$ cat src/rtl/bus_seq_pkg.sv
// bus_seq_pkg: shared types and constants for the bus sequencer.
// Holds the FSM state enum, bus source selects, opcodes and opcode-to-ALU mapping.
package bus_seq_pkg;
  typedef enum logic [2:0] {IDLE, T0, T1, T2, T3, T4, T5, T6} state_t;
  localparam logic [4:0] SEL_R0     = 5'd0;
  localparam logic [4:0] SEL_HI     = 5'd16;
  localparam logic [4:0] SEL_LO     = 5'd17;
  localparam logic [4:0] SEL_ZHI    = 5'd18;
  localparam logic [4:0] SEL_ZLO    = 5'd19;
  localparam logic [4:0] SEL_PC     = 5'd20;
  localparam logic [4:0] SEL_MDR    = 5'd21;
  localparam logic [4:0] SEL_INPORT = 5'd22;
  localparam logic [4:0] SEL_C      = 5'd23;
  localparam logic [4:0] SEL_IDLE   = 5'd24;
  localparam logic [4:0] OP_ADD  = 5'd0;
  localparam logic [4:0] OP_SUB  = 5'd1;
  localparam logic [4:0] OP_AND  = 5'd2;
  localparam logic [4:0] OP_OR   = 5'd3;
  localparam logic [4:0] OP_SHR  = 5'd4;
  localparam logic [4:0] OP_SHL  = 5'd5;
  localparam logic [4:0] OP_ROR  = 5'd6;
  localparam logic [4:0] OP_ROL  = 5'd7;
  localparam logic [4:0] OP_ADDI = 5'd8;
  localparam logic [4:0] OP_ANDI = 5'd9;
  localparam logic [4:0] OP_ORI  = 5'd10;
  localparam logic [4:0] OP_MUL  = 5'd15;
  localparam logic [4:0] OP_DIV  = 5'd16;
  // Immediates reuse the matching register-form ALU operation.
  function automatic logic [4:0] opcode_to_aluop(input logic [4:0] op);
    return op == OP_ADDI ? OP_ADD : op == OP_ANDI ? OP_AND : op == OP_ORI ? OP_OR : op;
  endfunction
endpackage

$ cat src/rtl/bus_seq_decode.sv
// bus_seq_decode: combinational opcode classification.
// i_opcode: ir[31:27]; o_is_legal/o_is_imm/o_is_muldiv: class flags; o_alu_op: ALU code.
module bus_seq_decode
  import bus_seq_pkg::*;
(
  input  logic [4:0] i_opcode,
  output logic       o_is_legal,
  output logic       o_is_imm,
  output logic       o_is_muldiv,
  output logic [4:0] o_alu_op
);
  assign o_is_imm    = i_opcode inside {OP_ADDI, OP_ANDI, OP_ORI};
  assign o_is_muldiv = i_opcode inside {OP_MUL, OP_DIV};
  assign o_is_legal  = (i_opcode <= OP_ORI) || o_is_muldiv;
  assign o_alu_op    = opcode_to_aluop(i_opcode);
endmodule

$ cat src/rtl/bus_sequencer.sv
// bus_sequencer: fetch/execute control sequencer for the shared 32-bit CPU bus.
// Inputs: i_clock, i_clear (async active-low), i_start, i_ir, i_mem_ready.
// Outputs: bus source select, register/datapath load enables, memory read, ALU op, busy/done/fault.
module bus_sequencer
  import bus_seq_pkg::*;
#(
  parameter int MEM_WAIT_MAX = 15
) (
  input  logic        i_clock,
  input  logic        i_clear,
  input  logic        i_start,
  input  logic [31:0] i_ir,
  input  logic        i_mem_ready,
  output logic [4:0]  o_bus_select,
  output logic [15:0] o_r_in,
  output logic        o_pc_in,
  output logic        o_ir_in,
  output logic        o_mar_in,
  output logic        o_mdr_in,
  output logic        o_y_in,
  output logic        o_z_in,
  output logic        o_hi_in,
  output logic        o_lo_in,
  output logic        o_inc_pc,
  output logic        o_mem_read,
  output logic [4:0]  o_alu_op,
  output logic        o_busy,
  output logic        o_done,
  output logic        o_fault
);
  localparam int CW = $clog2(MEM_WAIT_MAX + 2);
  state_t        r_state;
  logic [CW-1:0] r_wait;
  logic          r_fault;
  logic          w_legal;
  logic          w_imm;
  logic          w_muldiv;
  logic [4:0]    w_alu_op;
  logic          w_timeout;
  logic          w_unused_ir;
  assign w_unused_ir = ^i_ir[14:0];
  bus_seq_decode u_decode (
    .i_opcode    (i_ir[31:27]),
    .o_is_legal  (w_legal),
    .o_is_imm    (w_imm),
    .o_is_muldiv (w_muldiv),
    .o_alu_op    (w_alu_op)
  );
  assign w_timeout = (MEM_WAIT_MAX != 0) && !i_mem_ready && (r_wait == CW'(MEM_WAIT_MAX - 1));
  always_ff @(posedge i_clock or negedge i_clear) begin
    if (!i_clear) begin
      r_state <= IDLE;
      r_wait  <= '0;
      r_fault <= 1'b0;
    end else begin
      case (r_state)
        IDLE: if (i_start) begin
          r_state <= T0;
          r_fault <= 1'b0;
        end
        T0: begin
          r_state <= T1;
          r_wait  <= '0;
        end
        T1: if (i_mem_ready) r_state <= T2;
        else if (w_timeout) begin
          r_state <= IDLE;
          r_fault <= 1'b1;
        end
        // saturate so an unlimited wait never wraps back to the first-cycle value
        else r_wait <= r_wait + CW'(~&r_wait);
        T2: r_state <= T3;
        T3: if (w_legal) r_state <= T4;
        else begin
          r_state <= IDLE;
          r_fault <= 1'b1;
        end
        T4: r_state <= T5;
        T5: r_state <= w_muldiv ? T6 : IDLE;
        T6: r_state <= IDLE;
      endcase
    end
  end
  always_comb begin
    o_bus_select = SEL_IDLE;
    o_r_in       = '0;
    o_pc_in      = 1'b0;
    o_ir_in      = 1'b0;
    o_mar_in     = 1'b0;
    o_mdr_in     = 1'b0;
    o_y_in       = 1'b0;
    o_z_in       = 1'b0;
    o_hi_in      = 1'b0;
    o_lo_in      = 1'b0;
    o_inc_pc     = 1'b0;
    o_mem_read   = 1'b0;
    o_alu_op     = '0;
    o_done       = 1'b0;
    case (r_state)
      T0: begin
        o_bus_select = SEL_PC;
        o_mar_in     = 1'b1;
        o_inc_pc     = 1'b1;
        o_z_in       = 1'b1;
      end
      T1: begin
        o_bus_select = SEL_ZLO;
        o_pc_in      = r_wait == '0;
        o_mem_read   = 1'b1;
        o_mdr_in     = 1'b1;
      end
      T2: begin
        o_bus_select = SEL_MDR;
        o_ir_in      = 1'b1;
      end
      T3: begin
        o_bus_select = w_legal ? {1'b0, i_ir[22:19]} : SEL_IDLE;
        o_y_in       = w_legal;
        o_done       = !w_legal;
      end
      T4: begin
        o_bus_select = w_imm ? SEL_C : {1'b0, i_ir[18:15]};
        o_z_in       = 1'b1;
        o_alu_op     = w_alu_op;
      end
      T5: begin
        o_bus_select = SEL_ZLO;
        o_lo_in      = w_muldiv;
        o_r_in       = w_muldiv ? 16'd0 : 16'd1 << i_ir[26:23];
        o_done       = !w_muldiv;
      end
      T6: begin
        o_bus_select = SEL_ZHI;
        o_hi_in      = 1'b1;
        o_done       = 1'b1;
      end
      default: ;
    endcase
  end
  assign o_busy  = r_state != IDLE;
  // an illegal opcode is reported in the same cycle as its done pulse
  assign o_fault = r_fault | (r_state == T3 && !w_legal);
endmodule

$ cat config.mk
export PLATFORM = ihp-sg13g2
export DESIGN_NAME = bus_sequencer
export DESIGN_NICKNAME = d
export VERILOG_FILES = /design/src/rtl/bus_seq_pkg.sv /design/src/rtl/bus_seq_decode.sv /design/src/rtl/bus_sequencer.sv
export SDC_FILE = /design/constraint.sdc
export NUM_CORES = 1
export LEC_CHECK = 0
export BUFFER_PORTS_ARGS = -buffer_cell sg13g2_buf_2
export CAP_MARGIN = 20
export CORE_MARGIN = 25
export CORE_UTILIZATION = 49
export DETAILED_ROUTE_END_ITERATION = 10
export PLACE_DENSITY = 0.87
export SETUP_SLACK_MARGIN = 0.15
export SYNTH_ARGS = -nofsm -noshare
export SYNTH_HDL_FRONTEND = slang
export SYNTH_HIERARCHICAL = 1
export SYNTH_SLANG_ARGS = --single-unit
$ cat constraint.sdc
create_clock -name i_clock -period 2.2 [get_ports i_clock]
set_input_delay 0.44 -clock i_clock [delete_from_list [all_inputs] [get_ports i_clock]]
set_output_delay 0.44 -clock i_clock [all_outputs]
set_load 0.02 [all_outputs]
# Word level (Yosys, flattened, before mapping)
# Index checks and enable logic that the tools add are counted.
# word_totals
ram_bits,0
latchBits,0
mem_count,0
romBits,0
out_inout_bits,39
ff_bits,9
# op_classes
shifts,1
add_sub_neg,1
n_lt_le_gt_ge,1
mul,0
n_div,0
eq_ne,19
n_reduce_logical,20
mux,32
n_bitwise,1
# ops
cell,count
$mux 5,8
$mux 16,2
$pmux 5 s6,1
$eq 5x4->1 const B,5
$pmux 3 s8,1
$shl 1x4->16 const A,1
$mux 3,5
$eq 3x3->1 const B,4
$mux 1,12
$ne 2x2->1 const B,5
$pmux 5 s2,1
$reduce_and 5->1,2
$reduce_bool 3->1,3
$eq 3x2->1 const B,2
$pmux 1 s3,2
$add 5x1->5,1
$eq 5x5->1 const B,1
$le 5x4->1 const B,1
$logic_not 5->1,1
$logic_not 1->1,4
$reduce_bool 2->1,2
$reduce_or 2->1,2
$eq 3x1->1 const B,1
$logic_not 3->1,1
6 further kinds,7

# Depth between registers and ports, before layout
# Gate-level depths: netlist (run 1).
# depth
ltp_word,6
depth_mapped,8
ltp_nobuf,7

# Cells and area by module
# The synthesis (run 1) kept the hierarchy.
# modules_own_cells
module,cells_each,n_inst,area_per_inst_um2
bus_sequencer,135,1,1696.3
bus_seq_decode,20,1,192.3

# Least setup slack after synthesis (run 1)
# No wires, ideal clock.
# synth_path
path_type,in2out
startpoint,input i_ir[27]
endpoint,output o_bus_select[2]
arrival_time_ps,1415
path_slack_ps,345
stages,8
cell_sequence,nor3_1 nor2_1 o21ai_1 buf_1 nand2_1 nor3_1 a22oi_1 inv_1
# synth_via
elab_chain_cells,5
word_cells_on_any_way,12
classes_between,1 x order compare; 5 x eq/ne; 3 x mux; 3 x reduce/logical
# synth_rtl
element,line,source
from (decl),bus_sequencer.sv:12,"input logic [31:0] i_ir,"
"parallel branches: the longest is 2 deep, another holds $le 5x4->1",--,
$logic_or 1x1->1 (*),bus_seq_decode.sv:14,assign o_is_legal = (i_opcode <= OP_ORI) || o_is_muldiv;
via w_legal,bus_sequencer.sv:35,logic w_legal;
$mux 5 (*),bus_sequencer.sv:117,"o_bus_select = w_legal ? {1'b0, i_ir[22:19]} : SEL_IDLE;"
$pmux 5 s6 (*),bus_sequencer.sv:99,case (r_state)
to (decl),bus_sequencer.sv:14,"output logic [4:0] o_bus_select,"
# Mark *: on every way through the listed nets, which the timed path passes.

# Worst setup path after layout (run 1)
# layout_path
startpoint,input i_ir[27]
endpoint,output o_r_in[8]
# layout_via
elab_chain_cells,4
word_cells_on_any_way,5
classes_between,2 x eq/ne; 2 x mux; 1 x reduce/logical
# layout_rtl
element,line,source
$eq 5x4->1 / $eq 5x5->1 (equally long branches),bus_seq_decode.sv:13,"assign o_is_muldiv = i_opcode inside {OP_MUL, OP_DIV};"
$reduce_bool 2->1 (*),bus_seq_decode.sv:13,
via w_muldiv,bus_sequencer.sv:37,logic w_muldiv;
$mux 16 (*),bus_sequencer.sv:129,o_r_in = w_muldiv ? 16'd0 : 16'd1 << i_ir[26:23];
$mux 16 (*),bus_sequencer.sv:99,
to (decl),bus_sequencer.sv:15,"output logic [15:0] o_r_in,"
# Mark *: on every way through the listed nets, which the timed path passes. The rest lies on a longest branch.

==> flow_summary.yaml, run 1 <==
clock_tree:
  clk_latency_ps: 160
  clk_pin_slew_ps: 50
  hold_buffers: 0
  h-tree-depth: 1
  cts_tree: "done"
  clockBufferDepth: 2
  cts_resized: 0
  numClockSinks: 9
  cts-root-buf: "buf_2"
  cts_made_buffers: 3
placed_design:
  post-place-cells: 212
  portBuffers: 59
  place_congestion: 0.5762
  dp.final_hpwl_um: 4723
  preCtsSetupSlack_ps: 229.4
  placed_area_sq_um: 2355
floorplan:
  fp.dieW_um: 112.1
  floorplan.initialDensity_pct: 50.83
  die_y_um: 112.1
  rows: 16
  coreArea_sq_um: 3716
  die_area_sq_um: 12560
  n_tap_cell: 0
  io_pins: 75
yosys:
  synth_area_leaders: "dfrbpq_1 23%, nor2_1 9.6%, a21oi_1 5.3%"
  synth-xor-area-share_pct: 0
  synth_top_area_share_pct: 23.34
  syn_area_sq_um: 1889
  synth-seq-cells: 9
  synth_warnings: 4
  synthCells: 155
  synth_nets: 191
  yosys.area_share.simple_pct: 44.77
  yosys.area.top_type: "dfrbpq_1"
  synth-compound-area-share_pct: 15.46
  post_synth.cell_area_avg_sq_um: 12.19
  synth.area.mux_share_pct: 5.860
  ys_seq_area_share_pct: 23.34
  ys_types: 36
  synth_comb_area_leader: "simple AND/OR/NAND/NOR gates"
pwr:
  netSwitchingFraction_pct: 42.62
  internal-power_mw: 0.5469
  p_clk_share_pct: 6.6
  seqPwrFrac_pct: 36.0
  power_mw: 0.9532
  p_leak_nw: 92.63
  power_switching_mw: 0.4062
  p_comb_share_pct: 57.4
  p_per_area_nw_per_um2: 392.6
  vdd_drop_max_uv: 2355
timing:
  fmax_mhz: 517.1
  period_share_pct: 87.90
  drv_slew: 0
  tightest_slew_ps: 244.5
  max_slew_margin_pct: 90.25
  hold_viol_final: 0
  timing.setup.tns_ps: 0
  drv_fanout: 0
  fin_worst_skew_ps: 2.380
  setup_viol: 0
  rsz0062_at_grt: "no"
  setup_ws_ps: 266.2
  period_minus_slack_ps: 1934
detailed_routing:
  routedWlPerCell_um: 25.04
  routed_wl_um: 5509
  drcViolationCount: 0
  vias: 1321
  viasPerCell: 6.005
  antenna_left: 0
  drtIter0Drc: 124
  dr.pass1.iters: 4
min_path:
  hold_class: "flop to flop"
finish:
  final_cell_area_sq_um: 2428
  seqCellArea_sq_um: 440.9
  layout_common_cells: "64 x buf_2, 25 x nor2_1, 11 x a21oi_1, 10 x nor2b_1"
  fillers: 210
  multi_input_area_sq_um: 1248
  n_antenna_cell: 0
  drive_gt1_share_pct: 34.55
  layout.cells.non_filler: 220
  final_common_cell: "buf_2"
  final_nets: 257
  synthToLayoutAreaGrowth_pct: 28.53
grt:
  grt_util_all_layers_pct: 6.040
  grt_overflow: 0
  grt_pass1_vias: 1224
  grt_antenna_before_repair: 0
  grt_start_max_net_pins: 9
  grt_pass1_wl_um: 8438
outcome:
  status: "finished, final reports clean"
worst_setup_path:
  end_kind: "output pin"
  crit_chain: "buf_2, nor3_1, nand3b_1, o21ai_1, nor2_1, nand4_1, buf_4, nor3_1, buf_2"
  critPathLaunchType: "input pin"
  cp_slowest_stage_delay_ps: 180
  crit_path_top_delay_cell: "nor2_1"
  cp_max_fo: 7
  worst-path-buf-inv: 3
  required_ps: 1760
  worstPathArrival_ps: 1490
  crit_family: "simple AND/OR/NAND/NOR gates"
  critical_path_class: "input pin to output pin"
flow_run:
  max_cap_violations: 0
-- power by group through the flow --
stage | clock network [mW] | logic, mW | registers (mW)
after global placement | 0 | 0.528 | 0.344
after detailed placement | 0 | 0.546 | 0.348
after floorplan | 0 | 0.422 | 0.320
final | 0.0629 | 0.547 | 0.343
after CTS | 0.0652 | 0.548 | 0.344
after global routing | 0.0714 | 0.601 | 0.351
-- worst paths after layout --
kind | startpoint | end | slack (ps) | cells after the start
worst max-delay path | i_ir[27] | o_r_in[8] | 270 | 9
worst min-delay path | r_fault | r_fault | 310 | 2
worst max register to register | r_state[1] | r_wait[2] | 1070 | 4
worst min register to register | r_fault | r_fault | 310 | 2
max in group asynchronous | i_clear | r_state[2] | 1490 | 2
min in group asynchronous | i_clear | r_wait[1] | 440 | 1
-- registers in the layout (all words and copies together) (netlist names) --
| name | count |
|---|---|
| r_fault | 1 |
| r_wait | 5 |
| r_state | 3 |
-- layout make-up --
| type | instances | area share (%) |
|---|---|---|
| clock buffers | 3 | 1.121 |
| clock inverters | 1 | 0.2242 |
| inverters | 11 | 2.990 |
| multi-input cells | 125 | 51.42 |
| flip-flops and latches | 9 | 18.16 |
| repair buffers | 71 | 26.08 |
-- logic make-up after synthesis --
kind of cell	count (synthesis)
AND/OR/NAND/NOR	91
AO/OA/AOI/OAI	29
buffers and inverters	21
flip-flops	9
multiplexers	5
-- through the flow --
step	hold WS, ps	utilization (%)
6_report	313.2	65.33
5_1_grt	347.9	65.33
4_1_cts	311.0	64.26
3_5_place_dp	296.6	63.38
3_3_place_gp	286.9	63.38
2_1_floorplan	269.1	-
-- Yosys cell counts --
master     n
nor2b_2    1
nand2_2    1
and2_1     7
nor2_2     2
inv_4      2
nor4_2     1
mux2_1     4
a21oi_1   11
o21ai_1    9
inv_1      8
nor3_1     6
mux4_1     1
nor3_2     1
or3_1      2
nor2b_1   10
and3_1     1
nand3_1    6
nand2b_2   1
buf_16     1
buf_1      8
nand4_1    4
or2_1      2
nand2b_1   5
nor2_1    25
dfrbpq_1   9
or4_1      1
buf_8      1
nand3b_1   3
nand2_1    8
a21oi_2    1
nor4_1     3
and4_1     1
a21o_1     3
a221oi_1   1
inv_2      1
a22oi_1    4
-- layer usage --
metal,vias up,track usage [%],routed length [um]
Metal1,666,-,-
Metal2,597,17.28,3163
Metal3,58,8.031,2137
Metal4,0,0,208
Metal5,-,0,0
-- what timing repair did --
| action | CTS | global route |
|---|---|---|
| endpoints found under the hold margin | 0 | 0 |
| setup endpoints to repair | 0 | 11 |
| setup buffers | 0 | 4 |
-- worst min-delay path, stage by stage (launching register included) --
cell      delay, ps
dfrbpq_1        190
o21ai_1          40
o21ai_1          40
Power figures use the tool's default switching activity.
==> run 2, diff against run 1 <==
--- a/config.mk
+++ b/config.mk
@@ -11,6 +11,7 @@
 export CORE_UTILIZATION = 49
 export DETAILED_ROUTE_END_ITERATION = 10
 export PLACE_DENSITY = 0.87
+export RECOVER_POWER = 100
 export SETUP_SLACK_MARGIN = 0.15
 export SYNTH_ARGS = -nofsm -noshare
 export SYNTH_HDL_FRONTEND = slang
==> run 2 against run 1 <==
Critical path depth did not move. Total power fell by 4.0%. Wire length barely moved. Highest routed layer unchanged. Clock skew barely moved. Design area fell by 3.6%. Clock power barely moved. Register-to-register slack got worse by 120 ps. Final cell count did not move. Global-route usage did not move. Critical endpoint unchanged.
==> flow_summary.yaml, run 2 (same netlist as run 1, synthesis figures left out) <==
finish:
  layout.cells.non_filler: 220
  synthToLayoutAreaGrowth_pct: 23.92
  final_nets: 257
  n_antenna_cell: 0
  largestRegisters: "r_wait (5), r_state (3), r_fault (1)"
  final_core_util_pct: 62.99
  largest_register: "r_wait"
  drive_gt1_share_pct: 15.00
  largest_reg_flops: 5
  final_cell_area_sq_um: 2341
  layout_common_cells: "49 x buf_1, 25 x nor2_1, 24 x buf_2, 12 x a21oi_1, 11 x nor2b_1"
  fillers: 231
  final_common_cell: "buf_1"
worst_setup_path:
  r2r_slack_ps: 950
  r2r_end: "r_wait[2]"
  crit_path_top_delay_cell: "nor2_1"
  worst-r2r-cell-count: 4
  cp_slowest_stage_delay_ps: 180
  reg2reg_from: "r_state[1]"
  end_kind: "output pin"
  startpoint: "i_ir[27]"
  cp_max_fo: 7
  critical_path_class: "input pin to output pin"
  critPathLaunchType: "input pin"
  crit_chain: "buf_1, nor3_1, nand3b_1, o21ai_1, nor2_1, nand4_1, buf_4, nor3_1, buf_1"
  cp-endpoint: "o_r_in[8]"
  worstPathArrival_ps: 1580
  required_ps: 1760
clock_tree:
  cts-root-buf: "buf_2"
  cts_made_buffers: 3
  numClockSinks: 9
  cts_tree: "done"
  clk_pin_slew_ps: 50
  clockBufferDepth: 2
  clk_latency_ps: 160
  h-tree-depth: 1
detailed_routing:
  routed_wl_um: 5508
  drcViolationCount: 0
  vias: 1301
  metal2_length_um: 3144
  antenna_left: 0
  dr.pass1.iters: 4
  metal4_length_um: 186
  wl_metal3_um: 2177
  drtIter0Drc: 124
  viasPerCell: 5.914
  routedWlPerCell_um: 25.04
placed_design:
  placed_area_sq_um: 2355
  dp.final_hpwl_um: 4723
  place_congestion: 0.5762
  portBuffers: 59
  preCtsSetupSlack_ps: 229.4
  post-place-cells: 212
pwr:
  vdd_drop_max_uv: 6154
  power_mw: 0.9155
  p_leak_nw: 92.62
  p_per_area_nw_per_um2: 391.1
timing:
  setup_ws_ps: 182.6
  tightest_slew_ps: 257.9
  hold_viol_final: 0
  drv_fanout: 0
  rsz0062_at_grt: "no"
  fin_worst_skew_ps: 2.594
  max_slew_margin_pct: 89.71
  timing.setup.tns_ps: 0
  whs_ps: 311.0
  setup_viol: 0
  drv_slew: 0
  fmax_mhz: 495.7
  period_minus_slack_ps: 2017
  period_share_pct: 91.70
flow_run:
  max_cap_violations: 0
floorplan:
  io_pins: 75
  die_y_um: 112.1
  die_area_sq_um: 12560
  floorplan.initialDensity_pct: 50.83
  rows: 16
  n_tap_cell: 0
  coreArea_sq_um: 3716
  fp.dieW_um: 112.1
outcome:
  status: "finished, final reports clean"
grt:
  grt_overflow: 0
  grt_start_max_net_pins: 9
  grt_util_all_layers_pct: 6.040
  grt_pass1_wl_um: 8438
  grt_pass1_vias: 1224
  grt_antenna_before_repair: 0
min_path:
  hold_class: "flop to flop"
[run 2: metal layers]
metal / share of wire (%) / vias to the layer above / GRT usage [%]
Metal1: - / 669 / -
Metal2: 57 / 584 / 17.28
Metal3: 40 / 48 / 8.031
Metal4: 3.4 / 0 / 0
Metal5: 0 / - / 0
[run 2: how the worst min path moves through the flow]
| stage | startpoint | to | slack, ps | cells past startpoint |
|---|---|---|---|---|
| 6_report | r_fault | r_fault | 310 | 2 |
| 5_1_grt | r_fault | r_fault | 350 | 2 |
| 4_1_cts | r_fault | r_fault | 310 | 2 |
| 3_5_place_dp | r_fault | r_fault | 300 | 2 |
| 3_3_place_gp | r_fault | r_fault | 290 | 2 |
| 2_1_floorplan | r_fault | r_fault | 270 | 2 |
[run 2: layout make-up]
class                           instances  area [sq um]  area share [%]
Timing Repair Buffer                   71         560.7           23.95
Sequential cell                         9         440.9           18.84
Multi-Input combinational cell        125          1234           52.71
Clock inverter                          1         5.443          0.2326
Clock buffer                            3         27.22           1.163
Inverter                               11         72.58           3.101
[run 2: what timing repair did]
action                                 in CTS  in global routing
setup endpoints to repair                   0                 11
setup buffers                               0                  4
hold buffers                                0                  0
gates resized for setup                     0                  0
endpoints found under the hold margin       0                  0
[run 2: critical path: cells and delay by family]
| kind | cells | cell delay (ps) |
|---|---|---|
| buffers and inverters | 3 | 400 |
| and+or+nand+nor | 5 | 610 |
| AOI/OAI and AO/OA | 1 | 130 |
[run 2: report_power, final]
group / total [mW] / internal, mW / switching, mW
sequential: 0.342 / 0.293 / 0.0491
combinational: 0.511 / 0.193 / 0.318
clock: 0.0629 / 0.0284 / 0.0344
